[src/rtl/spi_slave_bus.sv]
// SPI mode-0 slave front end. Oversamples SCK/CS_N/MOSI in the clk domain and
// turns each chip-select frame into an address byte followed by strobed data bytes.
module spi_slave_bus #(
  parameter int SYNC_STAGES = 2
) (
  input  logic       clk,
  input  logic       rst_n,
  input  logic       spi_sck,
  input  logic       spi_cs_n,
  input  logic       spi_mosi,
  output logic       spi_miso,
  output logic       spi_miso_oe,
  output logic [7:0] addr,
  output logic [7:0] data,
  output logic       first,
  output logic       strobe,
  input  logic [7:0] rd_data,
  output logic       rd_stb
);

  typedef enum logic [1:0] {
    ST_IDLE = 2'd0,
    ST_ADDR = 2'd1,
    ST_DATA = 2'd2
  } state_e;

  logic [SYNC_STAGES-1:0] sck_sync_q;
  logic [SYNC_STAGES-1:0] cs_sync_q;
  logic [SYNC_STAGES-1:0] mosi_sync_q;
  logic [SYNC_STAGES-1:0] vld_q;
  logic                   sck_d_q;

  logic sck_s, cs_n_s, mosi_s, vld_s;
  logic rise, fall;

  // vld_q fills with ones after reset so that the reset value parked in the
  // CS_N synchronizer is never mistaken for a real deassert of the pin.
  always_ff @(posedge clk or negedge rst_n) begin
    if (!rst_n) begin
      sck_sync_q  <= '0;
      cs_sync_q   <= '1;
      mosi_sync_q <= '0;
      vld_q       <= '0;
      sck_d_q     <= 1'b0;
    end else begin
      // NOTE: non-blocking assignments let every flop sample the pre-edge value,
      // which is what makes this a shift chain rather than a single wire.
      sck_sync_q  <= {sck_sync_q[SYNC_STAGES-2:0], spi_sck};
      cs_sync_q   <= {cs_sync_q[SYNC_STAGES-2:0], spi_cs_n};
      mosi_sync_q <= {mosi_sync_q[SYNC_STAGES-2:0], spi_mosi};
      vld_q       <= {vld_q[SYNC_STAGES-2:0], 1'b1};
      sck_d_q     <= sck_sync_q[SYNC_STAGES-1];
    end
  end

  assign sck_s  = sck_sync_q[SYNC_STAGES-1];
  assign cs_n_s = cs_sync_q[SYNC_STAGES-1];
  assign mosi_s = mosi_sync_q[SYNC_STAGES-1];
  assign vld_s  = vld_q[SYNC_STAGES-1];
  assign rise   = sck_s & ~sck_d_q;
  assign fall   = ~sck_s & sck_d_q;

  state_e      state_q, state_d;
  logic [2:0]  cnt_q, cnt_d;
  logic [7:0]  shift_q, shift_d;
  logic [7:0]  miso_sr_q, miso_sr_d;
  logic [7:0]  addr_q, addr_d;
  logic [7:0]  data_q, data_d;
  logic        first_q, first_d;
  logic        first_pending_q, first_pending_d;
  logic        strobe_q, strobe_d;
  logic        rd_stb_q, rd_stb_d;
  logic        armed_q, armed_d;
  logic [7:0]  byte_next;

  assign byte_next = {shift_q[6:0], mosi_s};

  always_comb begin
    // NOTE: every next-state signal gets a default before any branch, so no
    // path through this block can leave a value unassigned and infer a latch.
    state_d         = state_q;
    cnt_d           = cnt_q;
    shift_d         = shift_q;
    miso_sr_d       = miso_sr_q;
    addr_d          = addr_q;
    data_d          = data_q;
    first_d         = first_q;
    first_pending_d = first_pending_q;
    strobe_d        = 1'b0;
    rd_stb_d        = 1'b0;
    armed_d         = armed_q;

    if (cs_n_s) begin
      // Deassert beats any edge seen in the same cycle; a partial byte is dropped.
      state_d         = ST_IDLE;
      cnt_d           = 3'd0;
      shift_d         = 8'h00;
      miso_sr_d       = 8'h00;
      first_pending_d = 1'b0;
      armed_d         = armed_q | vld_s;
    end else begin
      unique case (state_q)
        ST_IDLE: begin
          if (armed_q) begin
            state_d = ST_ADDR;
          end
        end

        ST_ADDR: begin
          if (rise) begin
            shift_d = byte_next;
            cnt_d   = cnt_q + 3'd1;
            if (cnt_q == 3'd7) begin
              addr_d          = byte_next;
              first_pending_d = 1'b1;
              miso_sr_d       = rd_data;
              rd_stb_d        = 1'b1;
              state_d         = ST_DATA;
            end
          end
        end

        ST_DATA: begin
          if (rise) begin
            shift_d = byte_next;
            cnt_d   = cnt_q + 3'd1;
            if (cnt_q == 3'd7) begin
              data_d          = byte_next;
              strobe_d        = 1'b1;
              first_d         = first_pending_q;
              first_pending_d = 1'b0;
              miso_sr_d       = rd_data;
              rd_stb_d        = 1'b1;
            end
          end else if (fall && cnt_q != 3'd0) begin
            // The fall that closes a byte must not shift: the freshly loaded
            // bit 7 has to survive until the master's next rise.
            miso_sr_d = {miso_sr_q[6:0], 1'b0};
          end
        end

        default: begin
          state_d = ST_IDLE;
        end
      endcase
    end
  end

  always_ff @(posedge clk or negedge rst_n) begin
    if (!rst_n) begin
      state_q         <= ST_IDLE;
      cnt_q           <= 3'd0;
      shift_q         <= 8'h00;
      miso_sr_q       <= 8'h00;
      addr_q          <= 8'h00;
      data_q          <= 8'h00;
      first_q         <= 1'b0;
      first_pending_q <= 1'b0;
      strobe_q        <= 1'b0;
      rd_stb_q        <= 1'b0;
      armed_q         <= 1'b0;
    end else begin
      state_q         <= state_d;
      cnt_q           <= cnt_d;
      shift_q         <= shift_d;
      miso_sr_q       <= miso_sr_d;
      addr_q          <= addr_d;
      data_q          <= data_d;
      first_q         <= first_d;
      first_pending_q <= first_pending_d;
      strobe_q        <= strobe_d;
      rd_stb_q        <= rd_stb_d;
      armed_q         <= armed_d;
    end
  end

  assign spi_miso    = miso_sr_q[7];
  assign spi_miso_oe = ~cs_n_s;
  assign addr        = addr_q;
  assign data        = data_q;
  assign first       = first_q;
  assign strobe      = strobe_q;
  assign rd_stb      = rd_stb_q;

endmodule
[config.mk]
export PLATFORM = ihp-sg13g2
export DESIGN_NAME = spi_slave_bus
export DESIGN_NICKNAME = d
export VERILOG_FILES = /design/src/rtl/spi_slave_bus.sv
export SDC_FILE = /design/constraint.sdc
export NUM_CORES = 1
export LEC_CHECK = 0
export BUFFER_PORTS_ARGS = -buffer_cell sg13g2_buf_4
export CAP_MARGIN = 0
export CORE_MARGIN = 35
export CORE_UTILIZATION = 35
export CTS_CLUSTER_SIZE = 5
export DETAILED_ROUTE_END_ITERATION = 8
export HOLD_SLACK_MARGIN = 0.06
export PLACE_DENSITY_LB_ADDON = 0.12
export SLEW_MARGIN = 20
export SYNTH_ARGS = -nofsm -noshare
export SYNTH_HDL_FRONTEND = slang
export SYNTH_SLANG_ARGS = --single-unit
[constraint.sdc]
create_clock -name clk -period 1.3 [get_ports clk]
set_input_delay 0.26 -clock clk [delete_from_list [all_inputs] [get_ports clk]]
set_output_delay 0.26 -clock clk [all_outputs]
set_load 0.01 [all_outputs]
==> key figures, run 1 <==
Synthesis
  • Most numerous cell in the Yosys netlist: dfrbpq_1
  • Yosys top cell by area: dfrbpq_1
  • Post-Syn Nets: 176
  • Seq/Total Area, Yosys: 0.670
  • Largest cells by area after synthesis: dfrbpq_1, mux2_1, o21ai_1
  • Syn_area_per_cell: between 20 and 25 um2
  • Post-synthesis cell count: 163
  • Synth Flop Type: dfrbpq_1
  • Synth warn: 1
  • Netlist cell types: 27
  • Yosys reg bits: 50
  • Top-area cell type share of the netlist area: 0.670
  • Synth top cells by count: dfrbpq_1, nand2_1, mux2_1, o21ai_1, a21oi_1
  • Mapped Area: 3660 um2

Cells and area
  • Ant diodes: 0
  • Share of layout cells above drive strength 1: 0.223
  • Final design utilization: 0.439
  • Finished layout cell area: approximately 4400 um2
  • Layout area overhead: 20.0%
  • Post-route insts no fill: 224
  • Nets: 233

Setup path
  • Max stage delay on crit path: 230 ps
  • CP Cell Sequence: and2_1, nand3_1, nor2_1, and3_1, buf_8, mux2_1
  • Critical path class: flip-flop to flip-flop
  • CP Buf/Inv Count: 1
  • CP required: 1420 ps
  • Slowest stage cell, crit path: dfrbpq_1
  • Crit-path leading delay family: simple AND/OR/NAND/NOR gates
  • Crit end category: flip-flop
  • CP max FO: 7
  • WP data arrival: 1350 ps
  • Startpoint types: flip-flop

Placed design
  • Placed inst area: 4220 um2
  • DP Wirelength: 4880 um
  • Worst slack at placement: 75.5 ps
  • GPL Wtd Cong: 0.495
  • Placed instance count: 209
  • Port bufs: 33

Floorplan
  • Die area: 29700 um2
  • Initial Utilization: 0.366
  • Die H: 172 um
  • Ports: 34
  • Rows: 26
  • Die width: approximately 170 um
  • Core Footprint: 10000 um2
  • Well-Tap Cells: 0

Detailed routing
  • Via density per instance: 6.01
  • Total Wirelength: 6390 um
  • Routed len/inst: 28.5 um
  • Metal3 WL: ~2900 um
  • 1st-iter DRT viols: 32
  • Pre-Repair DR Iteration Count: 4
  • Vias: 1347
  • Residual DRC: 0
  • Wl on Metal2: approximately 3500 um
  • Antenna viol nets, final: 0
  • Metal4 wire length: approximately 52 um

Global route
  • Largest net degree at the start of global routing: 9
  • Vias in the first global route: roughly 1400
  • GRT Overall Usage: 0.0302
  • First-pass GRT wire length: 9580 um
  • Grt total ovfl: 0
  • Initial antenna violation count: 0

Pwr
  • Maximum vdd drop: around 7500 uV
  • Leak: approximately 370 nW
  • Power Density: 633 nW/um2

CTS
  • CTS clk-pin slew, worst paths: 50 ps
  • Worst skew pair latency: 230 ps
  • TritonCTS clock tree: built
  • Hold_buf cts: 0
  • Post-CTS setup buffer count: 0
  • Num CTS Buffers: 9
  • H-tree depth: 3
  • CTS max path bufs: 2
  • CTS Sinks: 50
  • Root Driver: buf_4

Job
  • Max cap viols: 0

STA
  • RSZ-0062 raised after global routing: yes
  • Final WS setup: 68.4 ps
  • Slew @ Worst Pin: 348 ps
  • Max-fanout violation count: 0
  • Final Setup Violations: 0
  • F_max: 812 MHz
  • Max-slew violation count: 0
  • Clock skew: 4.40 ps
  • Slew headroom: 0.861
  • Final hold viol count: 0
  • Final worst path period need: 1230 ps
  • Fin crit share: 0.947

Hold path
  • Hold Crit Class: primary input to flip-flop

Run status
  • Outcome: finished clean
[stage by stage]
stage | setup TNS (ps) | hold slack (ps) | power (mW)
global placement | 0 | 186 | 2.20
CTS | 0 | 99.4 | 2.80
floorplan | 0 | 184 | 2.15
global route | -31.2 | 80.2 | 2.86
finish | 0 | 109 | 2.78
detailed placement | 0 | 185 | 2.20
[metal layers]
layer | part of all wire | global-route usage | up-vias
Metal1 | - | - | 724
Metal2 | 0.54 | 0.0742 | 611
Metal4 | 0.0081 | 0 | 0
Metal5 | 0 | 0 | -
Metal3 | 0.45 | 0.0493 | 12
[cell families (layout without fill, tap and decap cells)]
family	Yosys count	count (layout)	share of synthesized area
compound gates	39	39	0.104
xor+xnor	5	5	0.0199
buf+inv	11	72	0.0293
flops	50	50	0.670
mux	17	17	0.0844
other cells	1	1	0.00199
simple gates	40	40	0.0908
[repair_timing]
action,in CTS,in global routing
endpoints found under the setup margin,0,6
endpoints found under the hold margin,0,0
resized for setup,0,2
[layout make-up]
cell class / instances / area, um2
Inverter: 4 / 21.8
Sequential cell: 50 / 2450
Clock inverter: 6 / 32.7
Tie cell: 1 / 7.26
Fill cell: 599 / 5610
Clock buffer: 9 / 131
Multi-Input combinational cell: 101 / 1100
Timing Repair Buffer: 53 / 646
[worst register-to-register path: stages (launching register included)]
cell and delay, ps:
dfrbpq_1 230, and2_1 130, nand3_1 180, nor2_1 110, and3_1 200, buf_8 110, mux2_1 150
[where the power goes]
group	total [mW]	internal [mW]	switching, mW
registers	2.09	2.08	0.0103
clock network	0.605	0.269	0.336
logic	0.0835	0.0353	0.0481
[final timing paths]
kind	startpoint	to	slack, ps	cells after the start
worst max register to register	cnt_q[0]	addr[4]	70	6
min in group asynchronous	rst_n	cs_sync_q[0]	230	1
max in group asynchronous	rst_n	data[3]	710	3
worst min-delay path	spi_mosi	mosi_sync_q[0]	110	1
worst max-delay path	cnt_q[0]	addr[4]	70	6
worst min register to register	sck_sync_q[0]	sck_sync_q[1]	200	0
[state kept, by name, indices dropped and copies added, names as in the netlist, 2 cells and up]
register,count
addr,8
data,8
miso_sr_q,8
shift_q,7
cnt_q,3
cs_sync_q,2
mosi_sync_q,2
sck_sync_q,2
state_q,2
vld_q,2
[cell usage in the layout, fill, tap and decap left out, types with 3 or more instances in the layout]
| master | n |
|---|---|
| o21ai_1 | 17 |
| nand2_1 | 18 |
| nor2_1 | 5 |
| a22oi_1 | 7 |
| mux2_1 | 17 |
| a21oi_1 | 12 |
| buf_2 | 3 |
| nor2_2 | 3 |
| inv_1 | 10 |
| buf_4 | 42 |
| dfrbpq_1 | 50 |
| nand3_1 | 3 |
| buf_1 | 16 |
| xor2_1 | 3 |
(Power assumes the default switching activity.)
==> run 2: changes to the inputs <==
Settings changed: CORE_MARGIN 35 to unset, CORE_UTILIZATION 35 to 55.
Clock period 1.3 ns to 1.2 ns, I/O delays scaled along.
==> key figures, run 2 (synthesized netlist as in run 1, its figures left out) <==
CTS
  • CTS max path bufs: 2
  • Hold_buf cts: 0
  • H-tree depth: 3
  • TritonCTS clock tree: built
  • Num CTS Buffers: 9
  • Worst skew pair latency: ~230 ps
  • Root Driver: buf_4
  • CTS clk-pin slew, worst paths: 50 ps
  • CTS Sinks: 50

Setup path
  • WP data arrival: around 1300 ps
  • Reg-to-reg endpoint: addr[5]
  • Most used cell, CP: buf_4
  • CP Launch Point: cnt_q[1]
  • R2R setup slack: 60 ps
  • CP Cell Sequence: and2_2, nand3_1, buf_4, nor2_2, and3_1, buf_4, mux2_1
  • Startpoint types: flip-flop
  • CP max FO: 5
  • Slowest stage cell, crit path: dfrbpq_2
  • Critical path class: flip-flop to flip-flop
  • Reg-to-Reg Start: cnt_q[1]
  • R2R cell count: 7
  • Crit end category: flip-flop
  • Max stage delay on crit path: 210 ps
  • CP required: about 1300 ps

Floorplan
  • Core Footprint: 6440 um2
  • Die area: roughly 14000 um2
  • Rows: 21
  • Initial Utilization: 0.568
  • Ports: 34
  • Die H: 117 um
  • Well-Tap Cells: 0
  • Die width: 117 um

Global route
  • Initial antenna violation count: 0
  • Largest net degree at the start of global routing: 9
  • Vias in the first global route: between 1000 and 1500
  • GRT Overall Usage: 0.0639
  • Grt total ovfl: 0
  • First-pass GRT wire length: approximately 9500 um

Detailed routing
  • Metal4 wire length: 209 um
  • Vias: around 1500
  • Antenna viol nets, final: 0
  • Pre-Repair DR Iteration Count: 4
  • Residual DRC: 0
  • Via density per instance: 6.17
  • Routed len/inst: 24.7 um
  • Total Wirelength: between 5000 and 6000 um
  • Metal3 WL: 2460 um
  • 1st-iter DRT viols: 158
  • Wl on Metal2: 3120 um

Cells and area
  • Layout area overhead: 22.3%
  • Finished layout cell area: approximately 4500 um2
  • Most common cell after layout, fill and taps aside: dfrbpq_1
  • Nets: 244
  • Commonest cells after routing, fill and taps aside: dfrbpq_1, buf_4, buf_1
  • Post-route insts no fill: about 240
  • Ant diodes: 0
  • Final design utilization: 0.694
  • Share of layout cells above drive strength 1: 0.230

STA
  • Max-slew violation count: 0
  • Clock skew: approximately 6.3 ps
  • Slew headroom: 0.884
  • Final Setup Violations: 0
  • Final hold viol count: 0
  • Fin crit share: 0.948
  • RSZ-0062 raised after global routing: yes
  • Max-fanout violation count: 0
  • Slew @ Worst Pin: 290 ps
  • F_max: 879 MHz
  • Final worst path period need: 1140 ps
  • Setup_tns: 0 ps

Placed design
  • Placed instance count: 215
  • GPL Wtd Cong: 0.479
  • DP Wirelength: roughly 4300 um
  • Placed inst area: about 4200 um2
  • Port bufs: 33

Pwr
  • Power Density: ~670 nW/um2
  • Clock Power Share: 0.213
  • Maximum vdd drop: 8080 uV
  • Leak: between 150 and 200 nW
  • Power share of the sequential group: 0.754
  • Combinational power share: 0.033
  • P_int: 2.58 mW
  • Switching share of total power: 0.138
  • Net switching power: 0.413 mW

Hold path
  • Hold path cells: 1
  • Hold Crit Class: primary input to flip-flop
  • Hold path start: spi_sck
  • Hold Path Sink: sck_sync_q[0]

Job
  • Max cap viols: 0

Run status
  • Outcome: finished clean
run 2: cell types whose count changed in the layout (fill, tap and decap cells not counted):
cell      change
and2_1        -1
dfrbpq_1      -2
buf_4         +2
buf_8         -1
and2_2        +1
dfrbpq_2      +2
buf_1        +10
run 2: final cells by class:
type | instances | area, um2
Multi-Input combinational cell | 101 | 1100
Sequential cell | 50 | 2450
Timing Repair Buffer | 64 | 724
Clock buffer | 9 | 131
Tie cell | 1 | 7.26
Inverter | 4 | 21.8
Fill cell | 290 | 1970
Clock inverter | 6 | 32.7
run 2: through the flow:
stage / total power [mW] / setup slack [ps] / hold WS [ps]
2_1_floorplan: 2.33 / 117 / 184
3_3_place_gp: 2.38 / 68.5 / 186
3_5_place_dp: 2.39 / -28.8 / 188
4_1_cts: 3.02 / 6.79 / 83.4
5_1_grt: 3.09 / -11.1 / 63.9
6_report: 3.00 / 62.9 / 97.1
run 2: what timing repair did:
action                     4_1_cts  5_1_grt
cloned                           0        0
pin swaps                        0        0
setup endpoints to repair       14       17
setup buffers                    2        3
gates resized for setup          0        7
run 2: power groups by stage:
stage | clock (mW) | sequential (mW) | combinational (mW)
2_1_floorplan | 0 | 2.29 | 0.0381
3_3_place_gp | 0 | 2.29 | 0.0904
3_5_place_dp | 0 | 2.29 | 0.0954
4_1_cts | 0.664 | 2.26 | 0.0961
5_1_grt | 0.721 | 2.26 | 0.107
6_report | 0.639 | 2.26 | 0.0975
run 2: metal layers:
metal   global-route usage  part of all wire
Metal2               0.181              0.54
Metal3              0.0876              0.42
Metal4                   0             0.036
Metal5                   0            0.0033
run 2: worst max-delay path: cells and delay by family, from the launching register on:
kind                   cells  cell delay (ps)
buffers and inverters      2              220
AND/OR/NAND/NOR            4              420
multiplexers               1              160
flip-flops                 1              210
run 2: worst max-delay path by stage:
stage | endpoint | cells past startpoint
6_report | addr[5] | 7
5_1_grt | addr[3] | 7
3_3_place_gp | addr[6] | 6
4_1_cts | addr[5] | 6
2_1_floorplan | addr[1] | 6
3_5_place_dp | addr[7] | 6
==> run 3: changes to the inputs <==
Clock period 1.2 ns to 1.1 ns, I/O delays scaled along.
==> key figures, run 3 (synthesized netlist as in run 1, its figures left out) <==
Detailed routing
  • Residual DRC: 0
  • Total Wirelength: between 5000 and 6000 um
  • Pre-Repair DR Iteration Count: 4
  • Vias: 1418
  • Antenna viol nets, final: 0
  • Routed len/inst: 24.4 um
  • 1st-iter DRT viols: 117
  • Via density per instance: 6.06

Cells and area
  • Final design utilization: 0.705
  • Commonest cells after routing, fill and taps aside: dfrbpq_1, buf_4, nand2_1
  • Ant diodes: 0
  • Share of layout cells above drive strength 1: 0.274
  • Most common cell after layout, fill and taps aside: dfrbpq_1
  • Layout area overhead: 24.2%
  • FILL cells: ~290
  • Register area: 2450 um2
  • Multi-input gate area: 1110 um2
  • Nets: approximately 240

Floorplan
  • Ports: 34
  • Die width: 117 um
  • Rows: 21
  • Die H: 117 um
  • Die area: 13600 um2
  • Core Footprint: ~6400 um2
  • Initial Utilization: 0.568
  • Well-Tap Cells: 0

CTS
  • Num CTS Buffers: 9
  • H-tree depth: 3
  • Worst skew pair latency: 230 ps
  • Root Driver: buf_4
  • TritonCTS clock tree: built
  • CTS max path bufs: 2
  • CTS Sinks: 50
  • CTS clk-pin slew, worst paths: 50 ps

STA
  • Hold Slack: roughly 110 ps
  • Max-slew violation count: 0
  • Slew headroom: 0.918
  • Setup_tns: -4.16 ps
  • Final Setup Violations: 1
  • Max-fanout violation count: 0
  • Final hold viol count: 0
  • Final WS setup: -4.16 ps
  • RSZ-0062 raised after global routing: yes
  • Final worst path period need: between 1000 and 1500 ps
  • F_max: 906 MHz
  • Slew @ Worst Pin: 207 ps
  • Fin crit share: 1.00
  • Clock skew: about 4.5 ps

Setup path
  • CP Launch Point: sck_sync_q[1]
  • Slowest stage cell, crit path: dfrbpq_2
  • Critical path class: flip-flop to flip-flop
  • Crit end category: flip-flop
  • Reg-to-Reg Start: sck_sync_q[1]
  • Worst setup endpoint: addr[7]
  • Max stage delay on crit path: 190 ps
  • Reg-to-reg endpoint: addr[7]
  • WP data arrival: 1220 ps
  • CP max FO: 5
  • CP Depth: 6
  • R2R cell count: 6
  • CP Cell Sequence: nor2b_2, nand3_1, nor2_2, and3_2, buf_8, mux2_1
  • Crit-path leading delay family: simple AND/OR/NAND/NOR gates
  • CP Buf/Inv Count: 1
  • R2R setup slack: -4 ps
  • Startpoint types: flip-flop
  • CP required: between 1000 and 1500 ps

Global route
  • First-pass GRT wire length: between 9000 and 10000 um
  • Initial antenna violation count: 0
  • Grt total ovfl: 0
  • Largest net degree at the start of global routing: 9
  • GRT Overall Usage: 0.0623
  • Vias in the first global route: approximately 1500

Placed design
  • GPL Wtd Cong: 0.482
  • Port bufs: 33
  • DP Wirelength: 4360 um
  • Worst slack at placement: -26.9 ps

Pwr
  • Leak: 151 nW
  • Power Density: 721 nW/um2
  • Total power: 3.27 mW
  • Maximum vdd drop: 7200 uV

Run status
  • Failing checks: setup timing
  • Outcome: finished with violations

Job
  • Max cap viols: 0

Hold path
  • Hold Crit Class: primary input to flip-flop
-- run 3: how the worst min path moves through the flow --
stage,end,from,cells past startpoint
floorplan,cs_sync_q[1],cs_sync_q[0],0
global placement,cs_sync_q[1],cs_sync_q[0],0
detailed placement,sck_sync_q[1],sck_sync_q[0],0
CTS,mosi_sync_q[0],spi_mosi,1
global route,cs_sync_q[0],spi_cs_n,2
finish,cs_sync_q[0],spi_cs_n,2
-- run 3: what timing repair did --
action,in CTS,in global routing
setup buffers,0,2
setup endpoints to repair,16,32
resized for setup,3,11
hold endpoints to repair,0,2
hold buffers,0,2
gates cloned,0,0
pin swaps,0,3
-- run 3: power by group --
part | switching, mW | internal, mW
registers | 0.00954 | 2.46
clock network | 0.376 | 0.317
logic | 0.0627 | 0.0502
-- run 3: routing by layer --
metal	global-route usage	routed length [um]	up-vias
Metal5	0	0	-
Metal4	0.00140	199	0
Metal3	0.0883	2320	32
Metal2	0.171	3190	643
Metal1	-	-	743
-- run 3: through the flow --
stage	instance area [um2]	std cells
global route	4540	234
floorplan	3660	163
detailed placement	4280	215
finish	4540	234
CTS	4450	230
global placement	4280	215
-- run 3: area by class of cell --
cell class,count,area share
inverters,4,0.00480
multi-input cells,101,0.245
clock buffers,9,0.0288
clock inverters,6,0.00719
flip-flops and latches,50,0.540
tie cells,1,0.00160
repair buffers,63,0.173
